### config.mk
export PLATFORM = asap7
export DESIGN_NAME = mc_fifo_controller
export DESIGN_NICKNAME = d
export VERILOG_FILES = /design/src/rtl/mc_fifo_ctrl_pkg.sv /design/src/rtl/mc_fifo_ptr_bank.sv /design/src/rtl/mc_fifo_controller.sv
export SDC_FILE = /design/constraint.sdc
export NUM_CORES = 1
export LEC_CHECK = 0
export ABC_AREA = 0
export BUFFER_PORTS_ARGS = -buffer_cell BUFx2_ASAP7_75t_R
export CAP_MARGIN = 15
export CORE_MARGIN = 1.5
export CORE_UTILIZATION = 66
export CORNER = WC
export DETAILED_ROUTE_END_ITERATION = 10
export GPL_ROUTABILITY_DRIVEN = 0
export GPL_TIMING_DRIVEN = 0
export PLACE_DENSITY_LB_ADDON = 0.25
export SLEW_MARGIN = 20
export SYNTH_ARGS = -nofsm -noshare
export SYNTH_HDL_FRONTEND = slang
export SYNTH_HIERARCHICAL = 1
export SYNTH_MINIMUM_KEEP_SIZE = 0
export SYNTH_SLANG_ARGS = --single-unit
### constraint.sdc
# times in ps, capacitances in fF
create_clock -name clock -period 2140 [get_ports clock]
set_input_delay 107 -clock clock [delete_from_list [all_inputs] [get_ports clock]]
set_output_delay 107 -clock clock [all_outputs]
set_load 0.5 [all_outputs]
### src/rtl/mc_fifo_ctrl_pkg.sv
// mc_fifo_ctrl_pkg
// Shared limits and helpers for the multi-queue FIFO controller.
//   FIFO_MAX_WIDTH / FIFO_MAX_DEPTH / MAX_QUEUES : legal parameter ceilings
//   calc_qwidth()                                : width of a queue-select field
package mc_fifo_ctrl_pkg;

  localparam int FIFO_MAX_WIDTH = 2048;
  localparam int FIFO_MAX_DEPTH = 1 << 20;
  localparam int MAX_QUEUES     = 256;

  // A single queue still gets a one-bit select so ports never collapse to zero width.
  function automatic int calc_qwidth(input int num_queues);
    return (num_queues <= 1) ? 1 : $clog2(num_queues);
  endfunction

endpackage

### src/rtl/mc_fifo_ptr_bank.sv
// mc_fifo_ptr_bank
// Per-queue head/tail/count registers, empty/full flags and accept logic for
// the multi-queue FIFO controller.
// Optional feature macro: MC_FIFO_CTRL_OCCUPANCY_EN (adds a registered count readout).
// Ports:
//   clock, rst_n       clock and asynchronous active-low reset
//   wrreq, wr_sel      enqueue request and (already sanitised) target queue
//   rdreq, rd_sel      dequeue request and (already sanitised) source queue
//   wr_acc, rd_acc     accepted enqueue / dequeue this cycle
//   wr_ptr, rd_ptr     tail of wr_sel / head of rd_sel
//   empty, full        per-queue flag bitmaps
//   occ_sel, occ_count occupancy readout (only with the macro defined)
module mc_fifo_ptr_bank #(
  parameter int NUM_QUEUES = 4,
  parameter int DEPTH      = 2048,
  parameter int QWIDTH     = 2,
  parameter int PWIDTH     = 11
) (
  input  logic              clock,
  input  logic              rst_n,
  input  logic              wrreq,
  input  logic [QWIDTH-1:0] wr_sel,
  input  logic              rdreq,
  input  logic [QWIDTH-1:0] rd_sel,
  output logic              wr_acc,
  output logic              rd_acc,
  output logic [PWIDTH-1:0] wr_ptr,
  output logic [PWIDTH-1:0] rd_ptr,
`ifdef MC_FIFO_CTRL_OCCUPANCY_EN
  input  logic [QWIDTH-1:0] occ_sel,
  output logic [PWIDTH:0]   occ_count,
`endif
  output logic [NUM_QUEUES-1:0] empty,
  output logic [NUM_QUEUES-1:0] full
);

  localparam logic [PWIDTH:0] FULL_COUNT = (PWIDTH+1)'(DEPTH);

  logic [PWIDTH-1:0]     head  [NUM_QUEUES];
  logic [PWIDTH-1:0]     tail  [NUM_QUEUES];
  logic [PWIDTH:0]       count [NUM_QUEUES];
  logic [NUM_QUEUES-1:0] wr_hit;
  logic [NUM_QUEUES-1:0] rd_hit;

  // Flags come straight from the registered counts.
  always_comb begin
    empty = '0;
    full  = '0;
    for (int i = 0; i < NUM_QUEUES; i++) begin
      empty[i] = (count[i] == '0);
      full[i]  = (count[i] == FULL_COUNT);
    end
  end

  // Flags are pre-edge, so on a full queue a same-cycle pop cannot make room
  // for the push, and on an empty queue a same-cycle push cannot feed the pop.
  assign wr_acc = wrreq & ~full[wr_sel];
  assign rd_acc = rdreq & ~empty[rd_sel];
  assign wr_ptr = tail[wr_sel];
  assign rd_ptr = head[rd_sel];

  always_comb begin
    wr_hit = '0;
    rd_hit = '0;
    for (int i = 0; i < NUM_QUEUES; i++) begin
      wr_hit[i] = wr_acc & (wr_sel == QWIDTH'(i));
      rd_hit[i] = rd_acc & (rd_sel == QWIDTH'(i));
    end
  end

  // Pointers wrap naturally at DEPTH; a push and pop on one queue cancel in count.
  always_ff @(posedge clock or negedge rst_n) begin
    if (!rst_n) begin
      for (int i = 0; i < NUM_QUEUES; i++) begin
        head[i]  <= '0;
        tail[i]  <= '0;
        count[i] <= '0;
      end
    end else begin
      for (int i = 0; i < NUM_QUEUES; i++) begin
        if (wr_hit[i]) tail[i] <= tail[i] + 1'b1;
        if (rd_hit[i]) head[i] <= head[i] + 1'b1;
        case ({wr_hit[i], rd_hit[i]})
          2'b10:   count[i] <= count[i] + 1'b1;
          2'b01:   count[i] <= count[i] - 1'b1;
          default: count[i] <= count[i];
        endcase
      end
    end
  end

`ifdef MC_FIFO_CTRL_OCCUPANCY_EN
  // Registered readout of the selected queue's pre-edge count.
  always_ff @(posedge clock or negedge rst_n) begin
    if (!rst_n) occ_count <= '0;
    else        occ_count <= count[occ_sel];
  end
`else
  // Without the readout, counts are only observable through empty/full.
`endif

endmodule

### src/rtl/mc_fifo_controller.sv
// mc_fifo_controller
// Multi-queue FIFO controller: NUM_QUEUES logical FIFOs statically carved out
// of one external simple-dual-port BRAM (queue ID forms the address MSBs).
// Optional feature macro: MC_FIFO_CTRL_OCCUPANCY_EN (adds occ_queue/occ_count).
// Ports:
//   clock, rst_n            clock and asynchronous active-low reset
//   wrreq, wrqueue, data    enqueue side
//   rdreq, rdqueue          dequeue side
//   q, q_valid              dequeued word, RD_LATENCY cycles after an accepted rdreq
//   empty, full             per-queue flag bitmaps
//   overflow, underflow     one-cycle pulses for dropped requests
//   bram_*                  write port, read address and read data of the BRAM
//   occ_queue, occ_count    registered occupancy of a chosen queue (macro only)
module mc_fifo_controller
  import mc_fifo_ctrl_pkg::*;
#(
  parameter  int DWIDTH     = 8,
  parameter  int DEPTH      = 2048,
  parameter  int NUM_QUEUES = 4,
  parameter  int RD_LATENCY = 1,
  localparam int QWIDTH     = calc_qwidth(NUM_QUEUES),
  localparam int PWIDTH     = $clog2(DEPTH),
  localparam int AWIDTH     = QWIDTH + PWIDTH
) (
  input  logic                  clock,
  input  logic                  rst_n,
  input  logic                  wrreq,
  input  logic [QWIDTH-1:0]     wrqueue,
  input  logic [DWIDTH-1:0]     data,
  input  logic                  rdreq,
  input  logic [QWIDTH-1:0]     rdqueue,
  output logic [DWIDTH-1:0]     q,
  output logic                  q_valid,
  output logic [NUM_QUEUES-1:0] empty,
  output logic [NUM_QUEUES-1:0] full,
  output logic                  overflow,
  output logic                  underflow,
  output logic [DWIDTH-1:0]     bram_data,
  output logic [AWIDTH-1:0]     bram_wraddress,
  output logic                  bram_wren,
  output logic [AWIDTH-1:0]     bram_rdaddress,
`ifdef MC_FIFO_CTRL_OCCUPANCY_EN
  input  logic [QWIDTH-1:0]     occ_queue,
  output logic [PWIDTH:0]       occ_count,
`endif
  input  logic [DWIDTH-1:0]     bram_q
);

  if (DWIDTH < 1 || DWIDTH > FIFO_MAX_WIDTH) begin : g_bad_dwidth
    $error("mc_fifo_controller: DWIDTH %0d out of range", DWIDTH);
  end
  if (DEPTH < 2 || DEPTH > FIFO_MAX_DEPTH || (DEPTH & (DEPTH - 1)) != 0) begin : g_bad_depth
    $error("mc_fifo_controller: DEPTH %0d must be a power of two in 2..2^20", DEPTH);
  end
  if (NUM_QUEUES < 1 || NUM_QUEUES > MAX_QUEUES || (NUM_QUEUES & (NUM_QUEUES - 1)) != 0) begin : g_bad_queues
    $error("mc_fifo_controller: NUM_QUEUES %0d must be a power of two in 1..256", NUM_QUEUES);
  end
  if (RD_LATENCY != 1 && RD_LATENCY != 2) begin : g_bad_latency
    $error("mc_fifo_controller: RD_LATENCY %0d must be 1 or 2", RD_LATENCY);
  end

  logic                  wr_acc;
  logic                  rd_acc;
  logic [QWIDTH-1:0]     wr_sel;
  logic [QWIDTH-1:0]     rd_sel;
  logic [PWIDTH-1:0]     wr_ptr;
  logic [PWIDTH-1:0]     rd_ptr;
  logic [RD_LATENCY-1:0] vld_pipe;

  // With a single queue the select inputs are ignored and the address MSB is tied low.
  assign wr_sel = (NUM_QUEUES == 1) ? '0 : wrqueue;
  assign rd_sel = (NUM_QUEUES == 1) ? '0 : rdqueue;

  mc_fifo_ptr_bank #(
    .NUM_QUEUES (NUM_QUEUES),
    .DEPTH      (DEPTH),
    .QWIDTH     (QWIDTH),
    .PWIDTH     (PWIDTH)
  ) u_ptr_bank (
    .clock     (clock),
    .rst_n     (rst_n),
    .wrreq     (wrreq),
    .wr_sel    (wr_sel),
    .rdreq     (rdreq),
    .rd_sel    (rd_sel),
    .wr_acc    (wr_acc),
    .rd_acc    (rd_acc),
    .wr_ptr    (wr_ptr),
    .rd_ptr    (rd_ptr),
`ifdef MC_FIFO_CTRL_OCCUPANCY_EN
    .occ_sel   ((NUM_QUEUES == 1) ? '0 : occ_queue),
    .occ_count (occ_count),
`endif
    .empty     (empty),
    .full      (full)
  );

  assign bram_wren      = wr_acc;
  assign bram_wraddress = {wr_sel, wr_ptr};
  assign bram_data      = data;
  assign bram_rdaddress = {rd_sel, rd_ptr};
  assign q              = bram_q;
  assign q_valid        = vld_pipe[RD_LATENCY-1];

  // q_valid tracks the BRAM's read latency; reset discards in-flight reads.
  always_ff @(posedge clock or negedge rst_n) begin
    if (!rst_n) vld_pipe <= '0;
    else        vld_pipe <= RD_LATENCY'({vld_pipe, rd_acc});
  end

  // Drop reporting uses the same pre-edge flags as the accept logic.
  always_ff @(posedge clock or negedge rst_n) begin
    if (!rst_n) begin
      overflow  <= 1'b0;
      underflow <= 1'b0;
    end else begin
      overflow  <= wrreq & full[wr_sel];
      underflow <= rdreq & empty[rd_sel];
    end
  end

endmodule

### asap7_excerpts/config.mk
# Excerpt of asap7/config.mk
# A value set with ?= is a default, which the design's own settings replace.
export DONT_USE_CELLS          = *x1p*_ASAP7* *xp*_ASAP7*
export DONT_USE_CELLS          += SDF* ICG*
export IO_PLACER_H             ?= M4
export IO_PLACER_V             ?= M5
export MIN_ROUTING_LAYER       ?= M2
export MIN_CLK_ROUTING_LAYER   ?= M4
export MAX_ROUTING_LAYER       ?= M7
### asap7_excerpts/tech.lef
# Excerpt of asap7/lef/asap7_tech_1x_201209.lef
LAYER M1
  TYPE ROUTING ;
  DIRECTION VERTICAL ;
  PITCH 0.036 ;
  WIDTH 0.018 ;
END M1
LAYER M2
  TYPE ROUTING ;
  DIRECTION HORIZONTAL ;
  WIDTH 0.018 ;
  PITCH 0.045 0.036 ;
END M2
LAYER M3
  TYPE ROUTING ;
  DIRECTION VERTICAL ;
  PITCH 0.036 ;
  WIDTH 0.018 ;
END M3
LAYER M4
  TYPE ROUTING ;
  DIRECTION HORIZONTAL ;
  PITCH 0.048 ;
  WIDTH 0.024 ;
END M4
LAYER M5
  TYPE ROUTING ;
  DIRECTION VERTICAL ;
  PITCH 0.048 ;
  WIDTH 0.024 ;
END M5
LAYER M6
  TYPE ROUTING ;
  DIRECTION HORIZONTAL ;
  PITCH 0.064 ;
  WIDTH 0.032 ;
END M6
LAYER M7
  TYPE ROUTING ;
  DIRECTION VERTICAL ;
  PITCH 0.064 ;
  WIDTH 0.032 ;
  TYPE ROUTING ;
  DIRECTION VERTICAL ;
END M7
# Excerpt of asap7/lef/asap7sc7p5t_28_R_1x_220121a.lef
SITE asap7sc7p5t
  CLASS CORE ;
  SIZE 0.054 BY 0.270 ;
END asap7sc7p5t
### asap7_excerpts/setRC.tcl
# Excerpt of asap7/setRC.tcl
# Resistance in kohm and capacitance in fF, per um of wire. Final timing uses extracted values instead.
set_layer_rc -layer M2 -resistance 4.62311E-02 -capacitance 1.84542E-01
set_layer_rc -layer M3 -resistance 3.63251E-02 -capacitance 1.53955E-01
set_layer_rc -layer M4 -resistance 2.03083E-02 -capacitance 1.89434E-01
set_layer_rc -layer M5 -resistance 1.93005E-02 -capacitance 1.71593E-01
set_layer_rc -layer M6 -resistance 1.18619E-02 -capacitance 1.76146E-01
set_layer_rc -layer M7 -resistance 1.25311E-02 -capacitance 1.47030E-01
set_wire_rc -signal -resistance 3.23151E-02 -capacitance 1.73323E-01
set_wire_rc -clock -resistance 5.13971E-02 -capacitance 1.44549E-01
### asap7_excerpts/cells.lib
/* An excerpt, not the whole library; the values are those that the flow read. Cells: for some kinds
   of gate, the type with the most instances after synthesis of run 1. Some cells of the worst setup
   path after synthesis of run 1 are included. Some of that path's arcs have their delay table, with
   only the index points near the path's slews and loads. The other tables are samples, cut to their
   first index points. Units and nominal conditions, the same in each file, are given once. Other
   cells, attributes and tables are omitted. */
/* asap7/lib/NLDM/asap7sc7p5t_AO_RVT_SS_nldm_211120.lib.gz */
library (asap7sc7p5t_AO_RVT_SS_nldm_211120) {
  delay_model : table_lookup;
  capacitive_load_unit (1,ff);
  leakage_power_unit : "1pW";
  time_unit : "1ps";
  voltage_unit : "1V";
  nom_temperature : 100;
  nom_voltage : 0.63;
  operating_conditions (PVT_0P63V_100C) {
    process : 1;
    temperature : 100;
    voltage : 0.63;
  }
  cell (AO21x1_ASAP7_75t_R) {
    area : 0.08748;
    leakage_power () {
      value : 1595.57;
    }
    pin (Y) {
      direction : output;
      function : "(A1 * A2) + (B)";
      max_capacitance : 46.08;
    }
    pin (A1) {
      direction : input;
      capacitance : 0.514506;
    }
    pin (A2) {
      direction : input;
      capacitance : 0.528252;
    }
    pin (B) {
      direction : input;
      capacitance : 0.529141;
    }
  }
}
/* asap7/lib/NLDM/asap7sc7p5t_INVBUF_RVT_SS_nldm_220122.lib.gz */
library (asap7sc7p5t_INVBUF_RVT_SS_nldm_211120) {
  lu_table_template (delay_template_7x7_x1) {
    variable_1 : input_net_transition;
    variable_2 : total_output_net_capacitance;
  }
  cell (BUFx3_ASAP7_75t_R) {
    area : 0.08748;
    pin (Y) {
      direction : output;
      function : "A";
      max_capacitance : 92.16;
      timing () {
        related_pin : "A";
        timing_sense : positive_unate;
        timing_type : combinational;
        cell_rise (delay_template_7x7_x1) {
          index_1 ("5, 10");
          index_2 ("1.44, 2.88, 5.76");
          values ( \
            "21.6123, 25.3873, 32.0785", \
            "23.3848, 27.1437, 33.8478" \
          );
        }
      }
    }
    pin (A) {
      direction : input;
      capacitance : 0.587707;
    }
  }
  cell (INVx1_ASAP7_75t_R) {
    area : 0.04374;
    leakage_power () {
      value : 707.158;
    }
    pin (Y) {
      direction : output;
      function : "!A";
      max_capacitance : 46.08;
      timing () {
        related_pin : "A";
        timing_sense : negative_unate;
        timing_type : combinational;
        cell_rise (delay_template_7x7_x1) {
          index_1 ("20, 40");
          index_2 ("1.44, 2.88, 5.76");
          values ( \
            "20.0288, 29.3156, 47.7034", \
            "26.8262, 36.9058, 55.3468" \
          );
        }
      }
    }
    pin (A) {
      direction : input;
      capacitance : 0.578766;
    }
  }
}
/* asap7/lib/NLDM/asap7sc7p5t_SEQ_RVT_SS_nldm_220123.lib */
library (asap7sc7p5t_SEQ_RVT_SS_nldm_220123) {
  power_lut_template (passive_power_template_7x1) {
    variable_1 : input_transition_time;
  }
  cell (DFFASRHQNx1_ASAP7_75t_R) {
    area : 0.37908;
    leakage_power () {
      value : 4004.39;
    }
    pin (QN) {
      direction : output;
      function : "IQN";
      max_capacitance : 46.08;
    }
    pin (CLK) {
      direction : input;
      capacitance : 0.433982;
      internal_power () {
        when : "(!D * !RESETN * !SETN * !QN)";
        rise_power (passive_power_template_7x1) {
          index_1 ("5, 10, 20");
          values ( \
            "0.212268, 0.210696, 0.208206" \
          );
        }
      }
    }
    pin (D) {
      direction : input;
      capacitance : 0.527811;
    }
    pin (RESETN) {
      direction : input;
      capacitance : 0.704025;
    }
    pin (SETN) {
      direction : input;
      capacitance : 1.02641;
    }
    ff (IQN,IQNN) {
      clear : "!SETN";
      clocked_on : "CLK";
      next_state : "!D";
      preset : "!RESETN";
    }
  }
}
/* asap7/lib/NLDM/asap7sc7p5t_SIMPLE_RVT_SS_nldm_211120.lib.gz */
library (asap7sc7p5t_SIMPLE_RVT_SS_nldm_211120) {
  lu_table_template (delay_template_7x7_x1) {
    variable_1 : input_net_transition;
    variable_2 : total_output_net_capacitance;
  }
  power_lut_template (power_template_7x7_x1) {
    variable_1 : input_transition_time;
    variable_2 : total_output_net_capacitance;
  }
  cell (AND5x1_ASAP7_75t_R) {
    area : 0.11664;
    pin (Y) {
      direction : output;
      function : "(A * B * C * D * E)";
      max_capacitance : 368.64;
      timing () {
        related_pin : "D";
        timing_sense : positive_unate;
        timing_type : combinational;
        cell_fall (delay_template_7x7_x1) {
          index_1 ("20, 40, 80");
          index_2 ("5.76, 11.52");
          values ( \
            "62.8315, 91.0176", \
            "70.1828, 98.3642", \
            "82.8294, 111.037" \
          );
        }
      }
    }
    pin (A) {
      direction : input;
      capacitance : 0.481024;
    }
    pin (B) {
      direction : input;
      capacitance : 0.433086;
    }
    pin (C) {
      direction : input;
      capacitance : 0.431762;
    }
    pin (D) {
      direction : input;
      capacitance : 0.431474;
    }
    pin (E) {
      direction : input;
      capacitance : 0.469494;
    }
  }
  cell (OR3x1_ASAP7_75t_R) {
    area : 0.08748;
    pin (Y) {
      direction : output;
      function : "(A) + (B) + (C)";
      max_capacitance : 46.08;
      timing () {
        related_pin : "C";
        timing_sense : positive_unate;
        timing_type : combinational;
        cell_fall (delay_template_7x7_x1) {
          index_1 ("10, 20");
          index_2 ("0.72, 1.44, 2.88, 5.76");
          values ( \
            "44.2832, 49.8127, 58.8612, 74.3498", \
            "46.2898, 51.8108, 60.8392, 76.32" \
          );
        }
      }
    }
    pin (A) {
      direction : input;
      capacitance : 0.549179;
    }
    pin (B) {
      direction : input;
      capacitance : 0.510903;
    }
    pin (C) {
      direction : input;
      capacitance : 0.511424;
    }
  }
  cell (XNOR2x2_ASAP7_75t_R) {
    area : 0.16038;
    leakage_power () {
      value : 3279.96;
    }
    pin (Y) {
      direction : output;
      function : "(A * B) + (!A * !B)";
      max_capacitance : 92.16;
      internal_power () {
        related_pin : "B";
        when : "!A";
        rise_power (power_template_7x7_x1) {
          index_1 ("5, 10");
          index_2 ("1.44, 2.88, 5.76");
          values ( \
            "0.379542, 0.384957, 0.390199", \
            "0.376069, 0.38137, 0.386632" \
          );
        }
      }
    }
    pin (A) {
      direction : input;
      capacitance : 0.902191;
    }
    pin (B) {
      direction : input;
      capacitance : 0.858791;
    }
  }
}
# [Cells and area after synthesis of run 1, for the excerpt's cell types]
[synth_cells_by_type] cell_type="DFFASRHQNx1" n=139 area_um2=52.692
[synth_cells_by_type] cell_type="INVx1" n=88 area_um2=3.849
[synth_cells_by_type] cell_type="XNOR2x2" n=87 area_um2=13.953
[synth_cells_by_type] cell_type="AO21x1" n=62 area_um2=5.424
[synth_cells_by_type] cell_type="OR3x1" n=43 area_um2=3.762
[synth_cells_by_type] cell_type="AND5x1" n=15 area_um2=1.750
[synth_cells_by_type] cell_type="BUFx3" n=4 area_um2=0.350
[synth_cells_by_type] cell_type="other types (31)" n=435 area_um2=44.877
[synth_cells_by_type] cell_type="all cells" n=873 area_um2=126.656

# [Slew, load and delay along the worst setup path after synthesis of run 1]
# No wires, ideal clock.
[synth_path_start] path_type="in2reg" input_arrival_ps=107.0
[synth_path_arcs] cell_type="BUFx3" arc="A to Y" edge_in_out="rise to rise" in_slew_ps=0.0 fanout=9 output_load_fF=4.98 arc_delay_ps=28.5
[synth_path_arcs] cell_type="INVx1" arc="A to Y" edge_in_out="rise to fall" in_slew_ps=29.8 fanout=8 output_load_fF=5.80 arc_delay_ps=42.2
[synth_path_arcs] cell_type="AND5x1" arc="D to Y" edge_in_out="fall to fall" in_slew_ps=61.0 fanout=2 output_load_fF=1.40 arc_delay_ps=55.5
[synth_path_arcs] cell_type="AO222x2" arc="A2 to Y" edge_in_out="fall to fall" in_slew_ps=20.9 fanout=2 output_load_fF=1.04 arc_delay_ps=68.0
[synth_path_arcs] cell_type="OR4x1" arc="D to Y" edge_in_out="fall to fall" in_slew_ps=23.2 fanout=1 output_load_fF=0.51 arc_delay_ps=58.3
[synth_path_arcs] cell_type="BUFx2" arc="A to Y" edge_in_out="fall to fall" in_slew_ps=20.9 fanout=9 output_load_fF=5.35 arc_delay_ps=44.7
[synth_path_arcs] cell_type="OR2x2" arc="A to Y" edge_in_out="fall to fall" in_slew_ps=33.5 fanout=3 output_load_fF=2.04 arc_delay_ps=44.9
[synth_path_arcs] cell_type="INVx1" arc="A to Y" edge_in_out="fall to rise" in_slew_ps=20.8 fanout=4 output_load_fF=1.90 arc_delay_ps=23.3
[synth_path_arcs] cell_type="BUFx2" arc="A to Y" edge_in_out="rise to rise" in_slew_ps=32.3 fanout=10 output_load_fF=6.26 arc_delay_ps=50.7
[synth_path_arcs] cell_type="FAx1" arc="CI to CON" edge_in_out="rise to fall" in_slew_ps=49.9 fanout=5 output_load_fF=2.54 arc_delay_ps=51.3
[synth_path_arcs] cell_type="AND2x2" arc="A to Y" edge_in_out="fall to fall" in_slew_ps=69.0 fanout=1 output_load_fF=0.51 arc_delay_ps=47.9
[synth_path_arcs] cell_type="OR3x1" arc="C to Y" edge_in_out="fall to fall" in_slew_ps=13.2 fanout=3 output_load_fF=2.12 arc_delay_ps=54.7
[synth_path_arcs] cell_type="AOI22x1" arc="A2 to Y" edge_in_out="fall to rise" in_slew_ps=32.6 fanout=3 output_load_fF=1.34 arc_delay_ps=29.0
[synth_path_arcs] cell_type="AND5x1" arc="D to Y" edge_in_out="rise to rise" in_slew_ps=40.1 fanout=1 output_load_fF=0.51 arc_delay_ps=63.5
[synth_path_arcs] cell_type="OA21x2" arc="A1 to Y" edge_in_out="rise to rise" in_slew_ps=22.6 fanout=1 output_load_fF=0.86 arc_delay_ps=33.7
[synth_path_arcs] cell_type="XNOR2x2" arc="B to Y" edge_in_out="rise to rise" in_slew_ps=15.5 fanout=1 output_load_fF=0.53 arc_delay_ps=31.7
[synth_capture] arrival_ps=834.9 t_required_ps=2105.7 slack_ps=1270.8

==> impl_metrics.json, run 1 <==
{
  "run_status": "finished, final reports clean",
  "setup_violations": 0,
  "wl_m3_um": 1150,
  "cts.repair.resized": 0,
  "cts_max_level": 4,
  "synth.area.top_cells": "DFFASRHQNx1_ASAP7_75t_R (42%), XNOR2x2_ASAP7_75t_R (11%), AO21x1_ASAP7_75t_R (4.3%)",
  "layout.cells.non_filler": 1205,
  "post-place-cells": 1173,
  "firstDrtPassIters": 4,
  "final_core_utilization": 0.784,
  "endpoint_kind": "flop",
  "die_x_um": 16.9,
  "synth_top_flop_cell": "DFFASRHQNx1_ASAP7_75t_R",
  "max-cap-violations": 0,
  "avgViaCountPerCell": 7.31,
  "slew_headroom": 0.472,
  "cp_launch_type": "flop",
  "syn2layout_area_growth_pct": 15.5,
  "diodes": 0,
  "vdd.ir_drop.worst_v": 0.000823,
  "yosysTopAreaCell": "DFFASRHQNx1_ASAP7_75t_R",
  "nets": 1121,
  "yosysWarningCount": 33,
  "post-layout-total-power_mw": 0.289,
  "timing_hold_violations_final": 0,
  "clockRootBuffer": "BUFx4_ASAP7_75t_R",
  "start_util": 0.679,
  "dpl-instance-area_um2": 141,
  "cellInternalPower_mw": 0.188,
  "tritoncts.num_buffers": 17,
  "routedLengthm2_um": 835,
  "cts_max_path_buffers": 2,
  "pre_cts_slack_ps": 1169,
  "fp.dieArea_um2": 284,
  "fp-row-count": 50,
  "design.portCount": 78,
  "via_count": 8805,
  "postSynthAreaPerCell_um2": 0.145,
  "synth_async_sr_flop_share": 1.00,
  "max_clock_freq_ghz": 1.08,
  "comb_power_share": 0.365,
  "worstHoldPathType": "input pin to asynchronous set/reset pin",
  "critical_path_class": "flop to flop",
  "most-common-layout-cells": "DFFASRHQNx1_ASAP7_75t_R (139), TIEHIx1_ASAP7_75t_R (139), BUFx2_ASAP7_75t_R (117)",
  "synth_top_area_share": 0.416,
  "finalWirelength_um": 2290,
  "post-route-drc-count": 0,
  "synth-seq-cells": 139,
  "leakage_nw": 1430,
  "period_minus_ws_final_ps": 925,
  "first_global_vias": 7690,
  "cp_data_arrival_time_ps": 1015,
  "post-dp-hpwl_um": 1690,
  "drive_above_1_share": 0.357,
  "design_area_um2": 146,
  "clkPwrFrac": 0.201,
  "rsz0062_at_grt": "no",
  "synth.distinct_cells": 38,
  "initial_drt_markers": 266,
  "length_of_routed_m4_wiring_um": 267,
  "port_buffers": 61,
  "wire_per_inst_um": 1.90,
  "timing.final.crit_share": 0.432,
  "setup_tns_ps": 0,
  "worst_ep_required_time_ps": 2230,
  "post_synth_inst_count": 873,
  "fp.coreArea_um2": 187,
  "tritoncts": "built",
  "worst_hold_slack_ps": 10.0,
  "global_route.overflow_total": 0,
  "power_frac_seq": 0.433,
  "grt_start_max_net_pins": 55,
  "worstPathMaxFanout": 10,
  "highest_layer": "M5",
  "switching_share": 0.344,
  "cts.sinks": 139,
  "fill_cells": 950,
  "track_usage": 0.0990,
  "p_switching_mw": 0.0993,
  "clock_skew_ps": 8.61,
  "setup_slack_ps": 1215,
  "die_h_um": 16.9,
  "power_density_nw_per_um2": 1970,
  "synthesis.area_um2": 127,
  "worstMarginPinSlew_ps": 169,
  "synth_sequential_area_ratio": 0.416,
  "clk-insertion-delay-late_ps": 126,
  "slew_viol_final": 0,
  "postRouteAntennaNets": 0,
  "grt_pass1_wl_um": 3750,
  "clk_transition_reported_paths_ps": 23
}
[worst max-delay path: stages (launching register included)]
cell and delay [ps]:
DFFASRHQNx1_ASAP7_75t_R 123, AND5x1_ASAP7_75t_R 82, AND5x1_ASAP7_75t_R 84, AO222x2_ASAP7_75t_R 49
OR3x1_ASAP7_75t_R 49, INVx2_ASAP7_75t_R 25, AO211x2_ASAP7_75t_R 54, INVx1_ASAP7_75t_R 29
BUFx2_ASAP7_75t_R 55, FAx1_ASAP7_75t_R 75, OR4x1_ASAP7_75t_R 79, OR3x1_ASAP7_75t_R 53
OR3x1_ASAP7_75t_R 46, AO21x1_ASAP7_75t_R 35, XOR2x2_ASAP7_75t_R 49
[power by group through the flow]
stage / clock, mW / combinational, mW / sequential (mW)
4_1_cts: 0.0583 / 0.105 / 0.125
3_5_place_dp: 0 / 0.105 / 0.125
5_1_grt: 0.0603 / 0.110 / 0.127
6_report: 0.0582 / 0.105 / 0.125
2_1_floorplan: 0 / 0.0914 / 0.122
3_3_place_gp: 0 / 0.102 / 0.126
[final timing paths]
path | end | from | slack, ps | cells after the start
worst max-delay path | u_ptr_bank/count[46]$_DFFE_PN0P_ | u_ptr_bank/count[4]$_DFFE_PN0P_ | 1215 | 14
worst min-delay path | u_ptr_bank/count[4]$_DFFE_PN0P_ | rst_n | 10 | 2
worst max register to register | u_ptr_bank/count[46]$_DFFE_PN0P_ | u_ptr_bank/count[4]$_DFFE_PN0P_ | 1215 | 14
worst min register to register | u_ptr_bank/count[37]$_DFFE_PN0P_ | u_ptr_bank/count[37]$_DFFE_PN0P_ | 95 | 1
max in group asynchronous | overflow$_DFF_PN0_ | rst_n | 2010 | 3
min in group clock | q_valid$_DFF_PN0_ | rdreq | 65 | 4
[synth_stat cells, drive strengths merged, types with 24 or more instances]
cell type  count
AND2          33
AND3          29
AND4          29
AO21          62
BUF           62
DFFASRHQN    139
INV           91
NAND2         36
NOR2          48
OA211         24
OR2           31
OR3           43
OR4           26
XNOR2         87
XOR2          33
[repair_timing]
item / 4_1_cts / 5_1_grt
hold buffers: 1 / 0
hold endpoints to repair: 35 / 0
setup buffers: 0 / 0
[sequential cells by signal, indices dropped and copies added, names as in the netlist]
name	count
q_valid	1
underflow	1
u_ptr_bank/head	44
u_ptr_bank/tail	44
u_ptr_bank/count	48
overflow	1
[final cells by class]
class / instances / area [µm²] / share of cell area
timing repair buffer: 64 / 5.50 / 0.0376
multi-input combinational: 579 / 65.1 / 0.445
tie: 139 / 6.08 / 0.0416
clock buffer: 20 / 3.95 / 0.0270
tap: 100 / 2.92 / 0.0199
inverter: 91 / 4.02 / 0.0275
sequential: 139 / 52.7 / 0.360
clock inverter: 11 / 1.24 / 0.00847
buffer: 62 / 4.72 / 0.0323
[metal layers]
layer / track usage / vias to the layer above
M7: 0 / -
M4: 0.0298 / 54
M1: - / 3237
M6: 0 / 0
M2: 0.241 / 4845
M3: 0.195 / 669
M5: 0.0185 / 0
[kinds of logic after synthesis]
family,count (synthesis),synth area share
AO/OA/AOI/OAI,148,0.126
XOR/XNOR,120,0.152
adder cells (fa/ha/maj),4,0.00645
buffers and inverters,153,0.0691
flip-flops,139,0.416
other,2,0.000691
AND/OR/NAND/NOR,307,0.230
Note: power is estimated with default switching activity, not from simulation.
==> run 2: changes to the inputs <==
--- a/config.mk
+++ b/config.mk
@@ -5,11 +5,11 @@
 export SDC_FILE = /design/constraint.sdc
 export NUM_CORES = 1
 export LEC_CHECK = 0
-export ABC_AREA = 0
+export ABC_AREA = 1
 export BUFFER_PORTS_ARGS = -buffer_cell BUFx2_ASAP7_75t_R
 export CAP_MARGIN = 15
 export CORE_MARGIN = 1.5
-export CORE_UTILIZATION = 66
+export CORE_UTILIZATION = 62
 export CORNER = WC
 export DETAILED_ROUTE_END_ITERATION = 10
 export GPL_ROUTABILITY_DRIVEN = 0
==> constraint.sdc (replaced) <==
# times in ps, capacitances in fF
create_clock -name clock -period 890 [get_ports clock]
set_input_delay 44.5 -clock clock [delete_from_list [all_inputs] [get_ports clock]]
set_output_delay 44.5 -clock clock [all_outputs]
set_load 0.5 [all_outputs]
==> impl_metrics.json, run 2 <==
{
  "initial_drt_markers": 238,
  "critical_path_class": "flop to flop",
  "run_status": "finished, final reports clean",
  "fp.dieArea_um2": 348,
  "wire_per_inst_um": 1.82,
  "slew_viol_final": 0,
  "postRouteAntennaNets": 0,
  "worst_hold_slack_ps": 13.4,
  "setup_tns_ps": 0,
  "use_m3": 0.210,
  "cp_launch_type": "flop",
  "worstPathMaxFanout": 8,
  "start_util": 0.632,
  "synthesis.area_um2": 152,
  "synth-seq-cells": 139,
  "period_minus_ws_final_ps": 820,
  "syn2layout_area_growth_pct": 14.5,
  "largest_registers": "u_ptr_bank/count: 48 flops, u_ptr_bank/head: 44 flops, u_ptr_bank/tail: 44 flops",
  "leakage_nw": 1710,
  "fp-row-count": 57,
  "grt_pass1_wl_um": 4410,
  "worstMarginPinSlew_ps": 175,
  "tritoncts.num_buffers": 17,
  "clkPwrFrac": 0.185,
  "synth_top_cells_by_count": "INVx1_ASAP7_75t_R (192), DFFASRHQNx1_ASAP7_75t_R (139), XOR2x2_ASAP7_75t_R (127)",
  "clockRootBuffer": "BUFx4_ASAP7_75t_R",
  "globalRoute.busiestLayer": "M2",
  "synth_top_area_share": 0.347,
  "power_frac_seq": 0.348,
  "p_switching_mw": 0.305,
  "via_count": 9932,
  "comb_power_share": 0.467,
  "die_h_um": 18.6,
  "tritoncts": "built",
  "cts_max_level": 4,
  "cellInternalPower_mw": 0.455,
  "post_synth_inst_count": 1113,
  "cts_max_path_buffers": 2,
  "timing.final.crit_share": 0.922,
  "track_usage": 0.0957,
  "power_density_nw_per_um2": 4390,
  "worstHoldPathType": "input pin to flop",
  "most-common-layout-cells": "INVx1_ASAP7_75t_R (192), DFFASRHQNx1_ASAP7_75t_R (139), TIEHIx1_ASAP7_75t_R (139)",
  "fp.coreArea_um2": 240,
  "dpl-instance-area_um2": 166,
  "drive_above_1_share": 0.292,
  "endpoint_kind": "flop",
  "synth_most_common_cell": "INVx1_ASAP7_75t_R",
  "max_clock_freq_ghz": 1.22,
  "cp_data_arrival_time_ps": 911,
  "global_route.overflow_total": 0,
  "clk_transition_reported_paths_ps": 25,
  "switching_share": 0.400,
  "r2r_slack_ps": 70,
  "worst_ep_required_time_ps": 981,
  "synth.distinct_cells": 39,
  "synth_async_sr_flop_share": 1.00,
  "rsz0062_at_grt": "no",
  "grt_start_max_net_pins": 56,
  "largest_register_ff_count": 48,
  "clk-insertion-delay-late_ps": 128,
  "slew_headroom": 0.453,
  "vdd.ir_drop.worst_v": 0.00228,
  "post-route-drc-count": 0,
  "postSynthAreaPerCell_um2": 0.136,
  "max-cap-violations": 0,
  "die_x_um": 18.6,
  "final_common_cell": "INVx1_ASAP7_75t_R",
  "avgViaCountPerCell": 6.75,
  "setup_violations": 0,
  "use_m2": 0.214,
  "yosysWarningCount": 33,
  "post-dp-hpwl_um": 2120,
  "synth.area.top_cells": "DFFASRHQNx1_ASAP7_75t_R (35%), XOR2x2_ASAP7_75t_R (13%), INVx1_ASAP7_75t_R (5.5%)",
  "fill_cells": 1221,
  "top_register": "u_ptr_bank/count",
  "finalWirelength_um": 2690,
  "synth_sequential_area_ratio": 0.347,
  "first_global_vias": 9436,
  "yosysTopAreaCell": "DFFASRHQNx1_ASAP7_75t_R",
  "synth_top_flop_cell": "DFFASRHQNx1_ASAP7_75t_R",
  "clock_skew_ps": 11.0,
  "diodes": 0,
  "port_buffers": 61,
  "timing_hold_violations_final": 0,
  "globalRoutem4Util": 0.0221,
  "nets": 1373,
  "firstDrtPassIters": 4,
  "design.portCount": 78,
  "design_area_um2": 174,
  "cts.sinks": 139
}
-- run 2: cell types whose count changed in the layout (fill, tap and decap cells not counted), sizes merged, moves of 20 or more --
cell   delta
XOR2    +101
INV     +109
OR2      -26
NOR2     +57
NAND3    +20
OR3      -43
OA211    -24
AOI21    +39
XNOR2    -76
AO221    +22
AND4     -26
NAND2    +77
-- run 2: final cells by class --
| cell class | instances | area [µm²] | area share |
|---|---|---|---|
| Tie cell | 139 | 6.08 | 0.0350 |
| Tap cell | 114 | 3.32 | 0.0191 |
| Multi-Input combinational cell | 733 | 86.8 | 0.500 |
| Timing Repair Buffer | 76 | 6.44 | 0.0371 |
| Inverter | 202 | 9.01 | 0.0519 |
| Sequential cell | 139 | 52.7 | 0.303 |
| Clock buffer | 18 | 3.44 | 0.0198 |
| Buffer | 37 | 3.12 | 0.0180 |
| Clock inverter | 14 | 2.74 | 0.0158 |
-- run 2: worst max-delay path, stage by stage (launching register included) --
cell and delay, ps:
DFFASRHQNx1_ASAP7_75t_R 124, NAND2x1_ASAP7_75t_R 42, NOR2x1_ASAP7_75t_R 33, NAND2x2_ASAP7_75t_R 51
NOR3x2_ASAP7_75t_R 42, NOR3x1_ASAP7_75t_R 27, NAND3x1_ASAP7_75t_R 60, NAND2x2_ASAP7_75t_R 68
INVx2_ASAP7_75t_R 42, FAx1_ASAP7_75t_R 59, INVx1_ASAP7_75t_R 40, NAND3x1_ASAP7_75t_R 38
NOR2x1_ASAP7_75t_R 26, NAND2x1_ASAP7_75t_R 37, NAND2x2_ASAP7_75t_R 24, AOI21x1_ASAP7_75t_R 26
AOI21x1_ASAP7_75t_R 20, AOI21x1_ASAP7_75t_R 19
-- run 2: path summary, 6_finish.rpt --
kind,from,end,cells past startpoint
worst max register to register,u_ptr_bank/count[28]$_DFFE_PN0P_,u_ptr_bank/count[46]$_DFFE_PN0P_,17
worst min register to register,u_ptr_bank/tail[32]$_DFFE_PN0P_,u_ptr_bank/tail[32]$_DFFE_PN0P_,1
max in group asynchronous,rst_n,u_ptr_bank/count[11]$_DFFE_PN0P_,5
min in group asynchronous,rst_n,u_ptr_bank/count[42]$_DFFE_PN0P_,5
worst min-delay path,rdqueue[0],underflow$_DFF_PN0_,5
worst max-delay path,u_ptr_bank/count[28]$_DFFE_PN0P_,u_ptr_bank/count[46]$_DFFE_PN0P_,17
-- run 2: cell families (layout without fill, tap and decap cells) --
family	after synthesis	in the layout	share of synthesized area
AND/OR/NAND/NOR	368	368	0.252
buffers and inverters	239	347	0.0799
AO/OA/AOI/OAI	216	216	0.160
XOR/XNOR	145	145	0.154
flip-flops	139	139	0.347
adder cells (fa/ha/maj)	4	4	0.00538
other	2	139	0.000577
-- run 2: routing by layer --
layer	routed length, µm	vias to the layer above
M7	0	-
M6	0	0
M5	58	2
M4	222	62
M3	1440	505
M2	961	5543
M1	-	3820
-- run 2: power groups by stage --
stage          Sequential [mW]  Clock [mW]  Combinational, mW
2_1_floorplan            0.260           0              0.316
3_3_place_gp             0.268           0              0.348
3_5_place_dp             0.268           0              0.354
4_1_cts                  0.265       0.142              0.357
5_1_grt                  0.270       0.146              0.374
6_report                 0.265       0.141              0.356
-- run 2: what timing repair did --
| action | CTS | global route |
|---|---|---|
| hold buffers | 13 | 0 |
| setup endpoints to repair | 0 | 0 |
| setup buffers | 0 | 0 |
| endpoints found under the hold margin | 82 | 0 |
-- run 2: stage by stage --
stage / cells / power (mW) / setup slack [ps] / utilization
after floorplan: 1250 / 0.575 / 164 / -
after global placement: 1425 / 0.615 / 97.3 / 0.689
after detailed placement: 1427 / 0.622 / 79.4 / 0.693
after CTS: 1472 / 0.764 / 73.1 / 0.723
after global routing: 1472 / 0.790 / 37.3 / 0.723
final: 1472 / 0.762 / 69.8 / 0.723
